### config.mk
export PLATFORM = asap7
export DESIGN_NAME = hazard_ctrl
export DESIGN_NICKNAME = d
export VERILOG_FILES = /design/src/rtl/hazard_ctrl.sv
export SDC_FILE = /design/constraint.sdc
export NUM_CORES = 1
export LEC_CHECK = 0
export BUFFER_PORTS_ARGS = -buffer_cell BUFx2_ASAP7_75t_R
export CAP_MARGIN = 20
export CORE_MARGIN = 1
export CORE_UTILIZATION = 35
export CORNER = WC
export DETAILED_ROUTE_END_ITERATION = 10
export GPL_TIMING_DRIVEN = 0
export RECOVER_POWER = 50
export SLEW_MARGIN = 20
export SYNTH_ARGS = -nofsm -noshare
export SYNTH_HDL_FRONTEND = slang
export SYNTH_SLANG_ARGS = --single-unit
### constraint.sdc
# times in ps, capacitances in fF
create_clock -name clk -period 948 [get_ports clk]
set_input_delay 189.6 -clock clk [delete_from_list [all_inputs] [get_ports clk]]
set_output_delay 189.6 -clock clk [all_outputs]
set_load 5 [all_outputs]
### src/rtl/hazard_ctrl.sv
// hazard_ctrl: 5-stage pipeline hazard, forwarding and mul/div stall controller
//   in : clk, rst (async active-low), D/E/M/W register ids and write/load flags,
//        BranchD, PCSrcD, JumpD, MdStartE
//   out: StallF/StallD/FlushD, StallE/flushE, ForwardAE/BE, ForwardAD/BD,
//        MdBusy, MdDone, StallCount
module hazard_ctrl #(
  parameter int MD_LATENCY = 32
) (
  input  logic        clk,
  input  logic        rst,
  input  logic [4:0]  RegisterRsD,
  input  logic [4:0]  RegisterRtD,
  input  logic [4:0]  RegisterRsE,
  input  logic [4:0]  RegisterRtE,
  input  logic [4:0]  WriteRegE,
  input  logic [4:0]  WriteRegM,
  input  logic [4:0]  WriteRegW,
  input  logic        RegWriteE,
  input  logic        RegWriteM,
  input  logic        RegWriteW,
  input  logic        MemtoRegE,
  input  logic        MemtoRegM,
  input  logic        BranchD,
  input  logic        PCSrcD,
  input  logic        JumpD,
  input  logic        MdStartE,
  output logic        StallF,
  output logic        StallD,
  output logic        FlushD,
  output logic        StallE,
  output logic        flushE,
  output logic [1:0]  ForwardAE,
  output logic [1:0]  ForwardBE,
  output logic        ForwardAD,
  output logic        ForwardBD,
  output logic        MdBusy,
  output logic        MdDone,
  output logic [31:0] StallCount
);
  typedef enum logic [1:0] {IDLE, BUSY, DONE} md_state_e;
  md_state_e   state_q;
  logic [7:0]  cnt_q;
  logic        md_busy_q, md_done_q;
  logic [31:0] stall_cnt_q, stall_cnt_d;
  logic        lwstall, brstall, mdstall, hz_stall;
  // register 0 is hardwired, so it never creates a dependency
  function automatic logic hit(input logic [4:0] a, input logic [4:0] b);
    return (a != 5'd0) && (a == b);
  endfunction
  always_comb begin
    ForwardAE = (RegWriteM && hit(WriteRegM, RegisterRsE)) ? 2'b10 :
                (RegWriteW && hit(WriteRegW, RegisterRsE)) ? 2'b01 : 2'b00;
    ForwardBE = (RegWriteM && hit(WriteRegM, RegisterRtE)) ? 2'b10 :
                (RegWriteW && hit(WriteRegW, RegisterRtE)) ? 2'b01 : 2'b00;
    ForwardAD = RegWriteM && hit(WriteRegM, RegisterRsD);
    ForwardBD = RegWriteM && hit(WriteRegM, RegisterRtD);
    lwstall   = MemtoRegE && (hit(WriteRegE, RegisterRsD) || hit(WriteRegE, RegisterRtD));
    brstall   = BranchD && ((RegWriteE && (hit(WriteRegE, RegisterRsD) || hit(WriteRegE, RegisterRtD))) ||
                            (MemtoRegM && (hit(WriteRegM, RegisterRsD) || hit(WriteRegM, RegisterRtD))));
    // gated by rst so an asserted reset drops the hold at once
    mdstall   = rst && (((state_q == IDLE) && MdStartE) || (state_q == BUSY));
    hz_stall  = lwstall || brstall;
    StallF    = mdstall || hz_stall;
    StallD    = StallF;
    StallE    = mdstall;
    flushE    = !mdstall && hz_stall;
    // a redirect must not discard the instruction that is being held in D
    FlushD    = (PCSrcD || JumpD) && !StallD;
    stall_cnt_d = stall_cnt_q + (StallF ? 32'd1 : 32'd0);
  end
  always_ff @(posedge clk or negedge rst) begin
    if (!rst) begin
      state_q   <= IDLE;
      cnt_q     <= 8'd0;
      md_busy_q <= 1'b0;
      md_done_q <= 1'b0;
    end else begin
      case (state_q)
        IDLE: if (MdStartE) begin
          state_q   <= BUSY;
          cnt_q     <= 8'(MD_LATENCY - 1);
          md_busy_q <= 1'b1;
        end
        BUSY: begin
          cnt_q <= cnt_q - 8'd1;
          if (cnt_q == 8'd1) begin
            state_q   <= DONE;
            md_busy_q <= 1'b0;
            md_done_q <= 1'b1;
          end
        end
        DONE: begin
          state_q   <= IDLE;
          md_done_q <= 1'b0;
        end
        default: begin
          state_q   <= IDLE;
          md_busy_q <= 1'b0;
          md_done_q <= 1'b0;
        end
      endcase
    end
  end
  always_ff @(posedge clk or negedge rst) begin
    if (!rst) stall_cnt_q <= 32'd0;
    else stall_cnt_q <= stall_cnt_d;
  end
  assign MdBusy     = md_busy_q;
  assign MdDone     = md_done_q;
  assign StallCount = stall_cnt_q;
endmodule
* Word-level counts from Yosys, hierarchy flattened
Cells that the tools add are included. Widths: inputs -> output; s select.
Storage, ports and cells: bits in registers 44, input bits 46, output and inout bits 45, logic and storage cells 77
Cells by class: add/sub/neg operators 2, eq/ne operators 13, muxes and demuxes 15, bitwise logic cells 2, reduce and logical (&&, ||, !) cells 40
Operators by type and width (number):
- $eq 5x5->1 | 8
- $add 32x1->32 | 1
- $logic_and 1x1->1 | 22
- $pmux 8 s2 | 1
- $reduce_bool 5->1 | 3
- $eq 8x1->1 const B | 1
- $mux 2 | 4
- $mux 8 | 1
- $sub 8x1->8 const B | 1
- $logic_or 1x1->1 | 7
- $mux 1 | 6
- $reduce_and 2->1 | 3
- $pmux 2 s2 | 1
- $pmux 1 s3 | 1
- $reduce_and 3->1 | 1
- $eq 2x1->1 const B | 1
- $eq 2x2->1 const B | 1
- $logic_not 1->1 | 2
- $logic_not 2->1 | 1
- $ne 2x1->1 const B | 1
- $ne 2x2->1 const B | 1
- $not 1->1 | 2
- $pmux 1 s2 | 1
- $reduce_bool 2->1 | 1

* Logic depth before layout (Yosys ltp)
Gate-level depths: netlist (run 1).
depth in word-level cells 10, depth in mapped cells 7, gate-level depth less buffers 6

* Worst setup path after synthesis (run 1)
No wires, ideal clock.
kind input to output, start in WriteRegM[1], end out StallF, arrival 542.9 ps, required time 758.4 ps, path slack 215.5 ps, cell stages on the path 7, path buffers 2, cell sequence OR5x1 > NAND3x1 > AO21x1 > AND3x2 > BUFx3 > INVx1 > BUFx2
Between the ends: word-level cells in the longest chain between the ends 8, elaborated cells on any way between the ends 11, classes of those cells eq/ne (2); reduce/logical (9)
Ends and longest elaborated chain:
- from (decl) | line 16 | input logic [4:0] WriteRegM,
- $eq 5x5->1 / $reduce_bool 5->1 (equally long branches) | line 48 | return (a != 5'd0) && (a == b);
- $logic_and 1x1->1 | line 48
- $logic_or 1x1->1 * | line 59 | (MemtoRegM && (hit(WriteRegM, RegisterRsD) || hit(WriteRegM, RegisterRtD))));
- $logic_and 1x1->1 * | line 59
- $logic_or 1x1->1 * | line 58 | brstall = BranchD && ((RegWriteE && (hit(WriteRegE, RegisterRsD) || hit(WriteRegE, RegisterRtD))) ||
- $logic_and 1x1->1 * | line 58
- $logic_or 1x1->1 * | line 62 | hz_stall = lwstall || brstall;
- $logic_or 1x1->1 * | line 63 | StallF = mdstall || hz_stall;
- to (decl) | line 27 | output logic StallF,
Every way passes the cells marked *; elsewhere a longest branch is shown, timed or not.

* Worst setup path in the final report (run 1)
start in rst, end out StallF
Between the ends: word-level cells in the longest chain between the ends 2
Ends and longest elaborated chain:
- from (decl) | line 10 | input logic rst,
- $logic_and 1x1->1 | line 61 | mdstall = rst && (((state_q == IDLE) && MdStartE) || (state_q == BUSY));
- $logic_or 1x1->1 | line 63
Every way passes these cells.

==> results of run 1 <==
## logic make-up (layout without fill, tap and decap cells)
group / count (synthesis) / count (layout) / share of synthesized area
other: 1 / 44 / 0.00101
buffers and inverters: 53 / 151 / 0.0601
AOI/OAI and AO/OA: 18 / 18 / 0.0430
xor gates and xnor gates: 73 / 73 / 0.272
DFF: 44 / 44 / 0.384
and+or+nand+nor: 105 / 105 / 0.240
## cells in the mapped netlist (all sizes together)
master	count	area (µm²)
NAND2	6	0.525
OR2	9	0.787
AND5	4	0.467
AND4	4	0.408
XOR2	20	3.21
INV	44	1.92
NOR3	1	0.160
XNOR2	53	8.62
AOI21	1	0.117
BUF	9	0.685
OR4	22	2.27
OAI21	1	0.117
TIEHI	1	0.0437
AND2	5	0.437
DFFASRHQN	44	16.7
AND3	6	0.539
NAND3	2	0.321
OA33	1	0.146
OR3	26	2.32
OA22	1	0.146
OR5	15	1.75
OA21	8	0.816
AO21	6	0.525
NOR2	5	0.437
## critical path: stages
cell and delay [ps]:
BUFx2 113, NAND2x1 70, AND3x2 75, BUFx3 53, INVx1 23, BUFx2 31
BUFx2 41
## power groups by stage
stage	combinational, mW	clock [mW]	sequential [mW]
finish	0.0693	0.0257	0.0575
global route	0.0726	0.0279	0.0585
CTS	0.0700	0.0266	0.0575
detailed placement	0.0699	0	0.0585
global placement	0.0692	0	0.0582
floorplan	0.0543	0	0.0567
## stage by stage
step	instances	area (µm²)	hold WS, ps
after global routing	515	55.1	102
after detailed placement	507	54.2	97.8
after CTS	515	55.1	98.5
after floorplan	337	45.3	92.8
after global placement	507	54.2	95.5
final	515	55.1	98.9
## placed cells by master, fill, tap and decap left out, drive strengths merged
master and n:
BUF 106, XNOR2 53, INV 45, DFFASRHQN 44, TIEHI 44, OR3 26
OR4 22, XOR2 20, OR5 15, OR2 9, OA21 8, NAND2 6
AO21 6, AND3 6, AND2 5, NOR2 5, AND4 4, AND5 4
NAND3 2, OAI21 1, NOR3 1, AOI21 1, OA33 1, OA22 1
## sequential cells by signal, indices dropped and copies added, names as in the netlist
name / cells
StallCount: 32
state_q: 2
cnt_q: 8
MdBusy: 1
MdDone: 1
## worst min-delay path by stage
stage                                   from                       end  slack (ps)  depth (start not counted)
floorplan               cnt_q[5]$_DFFE_PN0P_      cnt_q[5]$_DFFE_PN0P_          93                          2
global placement        cnt_q[5]$_DFFE_PN0P_      cnt_q[5]$_DFFE_PN0P_          95                          2
detailed placement      cnt_q[5]$_DFFE_PN0P_      cnt_q[5]$_DFFE_PN0P_          98                          2
CTS                     cnt_q[5]$_DFFE_PN0P_      cnt_q[5]$_DFFE_PN0P_          98                          2
global route            cnt_q[5]$_DFFE_PN0P_      cnt_q[5]$_DFFE_PN0P_         102                          2
finish              StallCount[31]$_DFF_PN0_  StallCount[31]$_DFF_PN0_          99                          2
## area by class of cell
type | count | share of cell area
plain buffers | 9 | 0.0124
clock buffers | 7 | 0.0143
clock inverters | 1 | 0.00132
inverters | 44 | 0.0349
multi-input cells | 196 | 0.438
flip-flops and latches | 44 | 0.303
well taps | 80 | 0.0424
tie cells | 44 | 0.0349
repair buffers | 90 | 0.119
## layer usage
layer  global-route usage  vias up  part of all wire
M1                      -     1219                 -
M2                  0.139     1697              0.39
M3                  0.120      193              0.44
M4                 0.0427       39              0.13
M5                 0.0221        0             0.034
M6                      0        0                 0
M7                      0        -                 0
==> impl_results.md, run 1 <==
* Crit Path Class: in2out
* Final core area utilization at 0.461
* Crit path DAT at 609 ps
* Cell Int Power at 0.0943 mW
* PortBufs at 90
* Ant. Diodes at 0
* Vias at 3148
* Post-synthesis instance area at 43.4 µm²
* Synth Instances at 294
* Routed wire length at 908 µm
* Clock Skew at 6.22 ps
* Peak VDD IR at 1.29 mV
* Fraction of layout cells with a size suffix above 1 at 0.460
* Type of origin of the critical path: input pin
* Worst skew pair latency at 83 ps
* Std-Cell Rows at 40
* Psw at 0.0576 mW
* Final worst setup slack at 150 ps
* Placer Congestion at 0.532
* Seq. cell area at 16.7 µm²
* DR WL M3 at 398 µm
* Post-Syn Area per Cell at 0.148 µm²
* Root Buffer: BUFx4
* Status: finished clean
* Largest net degree at the start of global routing at 46
* Clk network pwr share at 0.169
* DR WL/cell at 1.76 µm
* Yosys warnings at 1
* DR vias/cell at 6.11
* Worst min-delay path class: reg2reg
* Gr usage total at 0.0653
* Fin. Hold Viols at 0
* FF-to-FF path depth at 6
* CP startpoint: rst
* Register area share after synthesis at 0.384
* Power Density at 2770 nW/µm²
* Wl on M2 at 357 µm
* R2r setup slk at 419 ps
* Violation count after the first detailed-route iteration at 58
* Die area at 173 µm²
* Clk slew on worst S/H paths at 39 ps
* Worst EP required at 758 ps
* Rel. slew slack at 0.0520
* Finish-stage setup viols at 0
* Comb power frac at 0.454
* Post-CTS sizing at 0
* Synth Register Bits at 44
* Yosys cell types at 29
* Final nets at 480
* First-pass GRT wire length at 1500 µm
* Pwr Total at 0.153 mW
* Reg2reg end: StallCount[18]$_DFF_PN0_
* Net Sw Frac at 0.378
* Worst r2r src: StallCount[9]$_DFF_PN0_
* Area of the multi-input gates at 24.1 µm²
* Min Tclk post-route at 798 ps
* H-tree Lvls at 2
* I/O pin count at 91
* GRT Residual Overflow at 0
* Share of power burned in registers at 0.377
* Layout area overhead at 26.8%
* M4 routed WL at 121 µm
* Vias in the first global route at 3123
* DRC viols at 0
* Max Freq at 1250 MHz
* Post-CTS Setup Inserts at 0
* TritonRoute pass-1 iters at 3
* Post-CTS Hold Buffers at 0
* Die Span Y at 13.1 µm
* Post-route ant nets at 0
* Layout fillers at 658
* Unrepaired setup endpoints after global routing: no
* Clk sinks at 44
* Dpl ws at 158 ps
* Setup TNS at 0 ps
* End of the critical path: StallF
* Clock Path Buffers at 2
* Worst Max-Slew Pin Slew at 303 ps
* Max Cap Violations at 0
* Initial Util at 0.363
* Die X at 13.1 µm
* Pins over their slew limit at 0
* Post-DP HPWL at 739 µm
* CP Max Fanout at 45
* CP Capture Type: primary output
* TritonCTS clock tree: built
* Num CTS Buffers at 5
* Fin crit share at 0.842
* Leak at 566 nW
* Core Region at 120 µm²
No activity file was read; power rests on OpenSTA's default activity.
==> run 2: changes to the inputs <==
==> constraint.sdc (replaced) <==
# times in ps, capacitances in fF
create_clock -name clk -period 770 [get_ports clk]
set_input_delay 154 -clock clk [delete_from_list [all_inputs] [get_ports clk]]
set_output_delay 154 -clock clk [all_outputs]
set_load 5 [all_outputs]
==> run 2 against run 1 <==
  * Setup slack worse by 97 ps
  * Worst hold slack stayed put
  * Clock skew did not move
  * Critical path depth is 2 higher
  * Final cell count did not move
  * Combinational power up 23%
  * Sequential power rose by 23%
  * Sequential cell count unchanged
==> impl_results.md, run 2 (synthesis gave the netlist of run 1 again) <==
* Most frequent CP cell: BUFx2 (unchanged)
* Cells along the critical path: BUFx2, OR5x1, NAND3x1, AO21x1, AND3x2, BUFx3, INVx1, BUFx2, BUFx2 (was BUFx2, NAND2x1, AND3x2, BUFx3, INVx1, BUFx2, BUFx2)
* Min Tclk post-route at 718 ps
* Max FFs per register at 32 (unchanged)
* Layout area overhead at 26.8% (about the same)
* Fraction of layout cells with a size suffix above 1 at 0.460 (unchanged)
* Net Sw Frac at 0.378 (about the same)
* Most frequent cells in the layout: BUFx2, XNOR2x2, DFFASRHQNx1, TIEHIx1, INVx1 (unchanged)
* Vias in the first global route at 3123 (unchanged)
* Vias at 3148 (unchanged)
* Post-CTS Setup Inserts at 0 (unchanged)
* Crit Path Class: in2out (unchanged)
* Die area at 173 µm² (unchanged)
* Clk network pwr share at 0.169 (about the same)
* Worst EP required at 616 ps (was 758 ps)
* Die Span Y at 13.1 µm (unchanged)
* Final worst setup slack at 52.2 ps (was 150 ps)
* Pins over their slew limit at 0 (unchanged)
* Placer Congestion at 0.532 (unchanged)
* Final nets at 480 (unchanged)
* Fin crit share at 0.932
* Worst skew pair latency at 83 ps (about the same)
* Wl on M2 at 357 µm (unchanged)
* Psw at 0.0709 mW (was 0.0576 mW)
* Max Cap Violations at 0 (unchanged)
* Cell Int Power at 0.116 mW (was 0.0943 mW)
* Num CTS Buffers at 5 (unchanged)
* H-tree Lvls at 2 (unchanged)
* Unrepaired setup endpoints after global routing: no (unchanged)
* CP Max Fanout at 10 (was 45)
* DR WL M3 at 398 µm (unchanged)
* Type of origin of the critical path: input pin (unchanged)
* Clock Path Buffers at 2 (unchanged)
* DRC viols at 0 (unchanged)
* Power Density at 3410 nW/µm² (was 2770 nW/µm²)
* Share of power burned in registers at 0.377 (about the same)
* CP Capture Type: primary output (unchanged)
* Worst Max-Slew Pin Slew at 208 ps (was 303 ps)
* Peak VDD IR at 1.59 mV (was 1.29 mV)
* Finish-stage setup viols at 0 (unchanged)
* Max Freq at 1390 MHz
* PortBufs at 90 (unchanged)
* Largest stage delay, worst path at 92 ps (was 113 ps)
* TritonRoute pass-1 iters at 3 (unchanged)
* Setup TNS at 0 ps (unchanged)
* GRT Residual Overflow at 0 (unchanged)
* I/O pin count at 91 (unchanged)
* First-pass GRT wire length at 1500 µm (unchanged)
* Worst min-delay path class: reg2reg (unchanged)
* Dpl ws at 51.4 ps (was 158 ps)
* DR vias/cell at 6.11 (unchanged)
* Commonest non-fill, non-tap cell in the layout: BUFx2 (unchanged)
* Violation count after the first detailed-route iteration at 58 (unchanged)
* Layout fillers at 657 (was 658)
* Post-CTS sizing at 0 (unchanged)
* Clk slew on worst S/H paths at 39 ps (about the same)
* Std-Cell Rows at 40 (unchanged)
* Post-CTS Hold Buffers at 0 (unchanged)
* Status: finished clean (unchanged)
* Core Region at 120 µm² (unchanged)
* Root Buffer: BUFx4 (unchanged)
* DR WL/cell at 1.76 µm (unchanged)
* Routed wire length at 908 µm (unchanged)
* Clock Skew at 6.22 ps (unchanged)
* Final core area utilization at 0.461 (about the same)
* M4 routed WL at 121 µm (unchanged)
* Clk sinks at 44 (unchanged)
* Post-DP HPWL at 739 µm (unchanged)
* Leak at 566 nW (about the same)
* Comb power frac at 0.454 (about the same)
* TritonCTS clock tree: built (unchanged)
* Largest net degree at the start of global routing at 46 (unchanged)
* Fin. Hold Viols at 0 (unchanged)
* Crit-path slowest cell: OR5x1 (was BUFx2)
* Post-route ant nets at 0 (unchanged)
* Die X at 13.1 µm (unchanged)
* Ant. Diodes at 0 (unchanged)
* Initial Util at 0.363 (unchanged)
* Gr usage total at 0.0653 (unchanged)
* Rel. slew slack at 0.349 (was 0.0520)
* Crit path DAT at 564 ps (was 609 ps)
[run 2: cell count changes in the layout (fill, tap and decap cells not counted)]
cell and delta:
BUFx2 -1, BUFx3 +1
[run 2: worst max-delay path: cells and delay by family]
kind	cells	cell delay (ps)
buf+inv	5	184
simple gates	3	187
compound gates	1	35
[run 2: final timing paths]
path / from / endpoint / slack (ps) / cells past startpoint
min: StallCount[31]$_DFF_PN0_ / StallCount[31]$_DFF_PN0_ / 99 / 2
max in group asynchronous: rst / StallCount[3]$_DFF_PN0_ / 619 / 1
max reg2reg: StallCount[9]$_DFF_PN0_ / StallCount[18]$_DFF_PN0_ / 241 / 6
max: WriteRegM[2] / StallF / 52 / 9
min in group asynchronous: rst / StallCount[30]$_DFF_PN0_ / 102 / 1
min reg2reg: StallCount[31]$_DFF_PN0_ / StallCount[31]$_DFF_PN0_ / 99 / 2
[run 2: final cells by class]
class / count / area (µm²) / area share
repair buffers: 90 / 6.58 / 0.119
flip-flops and latches: 44 / 16.7 / 0.303
tie cells: 44 / 1.92 / 0.0349
well taps: 80 / 2.33 / 0.0423
clock buffers: 7 / 0.787 / 0.0143
clock inverters: 1 / 0.0729 / 0.00132
multi-input cells: 196 / 24.1 / 0.438
inverters: 44 / 1.92 / 0.0349
plain buffers: 9 / 0.685 / 0.0124
[run 2: per-layer routing]
metal,vias to the layer above,track usage,share of wire
M7,-,0,0
M6,0,0,0
M5,0,0.0221,0.034
M4,39,0.0427,0.13
M3,193,0.120,0.44
M2,1697,0.139,0.39
M1,1219,-,-
[run 2: power by group through the flow]
stage                     combinational [mW]  sequential [mW]  clock, mW
final                                 0.0853           0.0707     0.0317
after global routing                  0.0894           0.0720     0.0343
after CTS                             0.0861           0.0708     0.0328
after detailed placement              0.0860           0.0720          0
after global placement                0.0851           0.0716          0
after floorplan                       0.0667           0.0698          0
[run 2: stage by stage]
| step | power [mW] | cell area [µm²] | cells | hold WS [ps] |
|---|---|---|---|---|
| after floorplan | 0.137 | 45.3 | 337 | 92.8 |
| after global placement | 0.157 | 54.2 | 507 | 95.5 |
| after detailed placement | 0.158 | 54.2 | 507 | 97.8 |
| after CTS | 0.190 | 55.1 | 515 | 98.5 |
| after global routing | 0.196 | 55.1 | 515 | 102 |
| final | 0.188 | 55.1 | 515 | 98.9 |
==> run 3: changes to the inputs <==
--- a/config.mk
+++ b/config.mk
@@ -13,6 +13,7 @@
 export DETAILED_ROUTE_END_ITERATION = 10
 export GPL_TIMING_DRIVEN = 0
 export RECOVER_POWER = 50
+export REMOVE_ABC_BUFFERS = 1
 export SLEW_MARGIN = 20
 export SYNTH_ARGS = -nofsm -noshare
 export SYNTH_HDL_FRONTEND = slang
==> run 3 against run 2 <==
  * Routed wire length is 5.6% lower
  * Non-clock buffer count decreased by 6
  * Via count shrank 2.1%
  * Largest power group unchanged
  * Largest cell class unchanged
  * Total power shrank 0.13%
  * Final cell count shrank 1.2%
  * Critical endpoint is now FlushD
  * Global-route usage down 0.40 points
  * Utilization decreased by 0.23 points
==> impl_results.md, run 3 (synthesis gave the netlist of run 1 again) <==
* Status: finished clean (unchanged)
* Clock Path Buffers at 2 (unchanged)
* H-tree Lvls at 2 (unchanged)
* R2r setup slk at 238 ps (was 241 ps)
* Post-route ant nets at 0 (unchanged)
* Commonest non-fill, non-tap cell in the layout: BUFx2 (unchanged)
* Crit Path Class: in2out (unchanged)
* Clk sinks at 44 (unchanged)
* Placer Congestion at 0.517 (was 0.532)
* I/O pin count at 91 (unchanged)
* Final core area utilization at 0.459 (was 0.461)
* Crit path DAT at 589 ps (was 564 ps)
* Post-DP HPWL at 688 µm (was 739 µm)
* Final nets at 474 (was 480)
* Most frequent cells in the layout: BUFx2, XNOR2x2, DFFASRHQNx1, TIEHIx1, INVx1 (unchanged)
* Peak VDD IR at 3.00 mV (was 1.59 mV)
* Num CTS Buffers at 5 (unchanged)
* Post-CTS sizing at 0 (unchanged)
* Unrepaired setup endpoints after global routing: no (unchanged)
* Ant. Diodes at 0 (unchanged)
* Vias at 3082 (was 3148)
* Max Cap Violations at 0 (unchanged)
* Min Tclk post-route at 743 ps (was 718 ps)
* Gr usage total at 0.0613 (was 0.0653)
* Fin. Hold Viols at 0 (unchanged)
* Setup TNS at 0 ps (unchanged)
* Type of origin of the critical path: input pin (unchanged)
* Leak at 563 nW (was 566 nW)
* Pwr Total at 0.187 mW (was 0.188 mW)
* Initial Util at 0.363 (unchanged)
* Largest net degree at the start of global routing at 46 (unchanged)
* Fraction of layout cells with a size suffix above 1 at 0.452 (was 0.460)
* Die Span Y at 13.1 µm (unchanged)
* Worst Max-Slew Pin Slew at 219 ps (was 208 ps)
* Clk slew on worst S/H paths at 37 ps (was 39 ps)
* Post-CTS Setup Inserts at 0 (unchanged)
* Worst EP required at 616 ps (about the same)
* GRT Residual Overflow at 0 (unchanged)
* Worst skew pair latency at 83 ps (about the same)
* Rel. slew slack at 0.315 (was 0.349)
* Routed wire length at 857 µm (was 908 µm)
* Fin crit share at 0.964 (was 0.932)
* Violation count after the first detailed-route iteration at 62 (was 58)
* PortBufs at 90 (unchanged)
* Dpl ws at 24.0 ps (was 51.4 ps)
* Std-Cell Rows at 40 (unchanged)
* Power Density at 3420 nW/µm² (was 3410 nW/µm²)
* Layout area overhead at 26.2% (was 26.8%)
* Worst min-delay path class: reg2reg (unchanged)
* CP Max Fanout at 34 (was 10)
* DRC viols at 0 (unchanged)
* TritonCTS clock tree: built (unchanged)
* TritonRoute pass-1 iters at 3 (unchanged)
* Max Freq at 1350 MHz (was 1390 MHz)
* Vias in the first global route at 3055 (was 3123)
* Root Buffer: BUFx4 (unchanged)
* Die area at 173 µm² (unchanged)
* Core Region at 120 µm² (unchanged)
* Smallest hold slack at 98.3 ps (was 98.9 ps)
* DR vias/cell at 6.06 (was 6.11)
* DR WL/cell at 1.68 µm (was 1.76 µm)
* Pins over their slew limit at 0 (unchanged)
* Clock Skew at 6.25 ps (was 6.22 ps)
* Finish-stage setup viols at 0 (unchanged)
* Final worst setup slack at 27.4 ps (was 52.2 ps)
* First-pass GRT wire length at 1420 µm (was 1500 µm)
* Max FFs per register at 32 (unchanged)
* Post-CTS Hold Buffers at 0 (unchanged)
* CP Capture Type: primary output (unchanged)
* Layout fillers at 610 (was 657)
* Die X at 13.1 µm (unchanged)
## run 3: cell types whose count changed in the layout (fill, tap and decap cells not counted), sizes merged
cell / delta
BUF: -7
INV: +1
## run 3: layout make-up
type	count	area, µm²	share of cell area
tap	80	2.33	0.0426
clock buffer	6	0.685	0.0125
multi-input combinational	196	24.1	0.440
inverter	44	1.92	0.0351
timing repair buffer	93	6.98	0.127
sequential	44	16.7	0.304
tie	44	1.92	0.0351
clock inverter	2	0.175	0.00319
## run 3: path summary, 6_finish.rpt
path                       cells past startpoint                       end                   start
setup / recovery                               7                    FlushD            WriteRegM[1]
hold / removal                                 2      cnt_q[5]$_DFFE_PN0P_    cnt_q[5]$_DFFE_PN0P_
setup reg to reg                               6   StallCount[2]$_DFF_PN0_  state_q[0]$_DFFE_PN0P_
hold reg to reg                                2      cnt_q[5]$_DFFE_PN0P_    cnt_q[5]$_DFFE_PN0P_
max in group asynchronous                      1  StallCount[15]$_DFF_PN0_                     rst
min in group asynchronous                      1   StallCount[2]$_DFF_PN0_                     rst
## run 3: power by group
group | switching (mW) | internal (mW) | leakage, nW | total [mW]
combinational | 0.0415 | 0.0438 | 455 | 0.0857
sequential | 0.0119 | 0.0583 | 93.9 | 0.0703
clock | 0.0178 | 0.0137 | 14.4 | 0.0314
## run 3: metrics by stage
stage,std cells,area (µm²)
2_1_floorplan,328,44.6
3_3_place_gp,498,53.5
3_5_place_dp,501,54.0
4_1_cts,509,54.8
5_1_grt,509,54.8
6_report,509,54.8
## run 3: worst max-delay path, stage by stage
cell	delay [ps]
BUFx2	36
OR5x1	93
NAND3x1	35
AO21x1	35
AND3x2	119
OA21x2	61
BUFx2	42
## run 3: metal layers
layer | part of all wire | wire length, µm | global-route usage
M5 | 0.042 | 36 | 0.0210
M6 | 0 | 0 | 0
M3 | 0.46 | 392 | 0.115
M4 | 0.11 | 96 | 0.0307
M2 | 0.39 | 331 | 0.135
M7 | 0 | 0 | 0
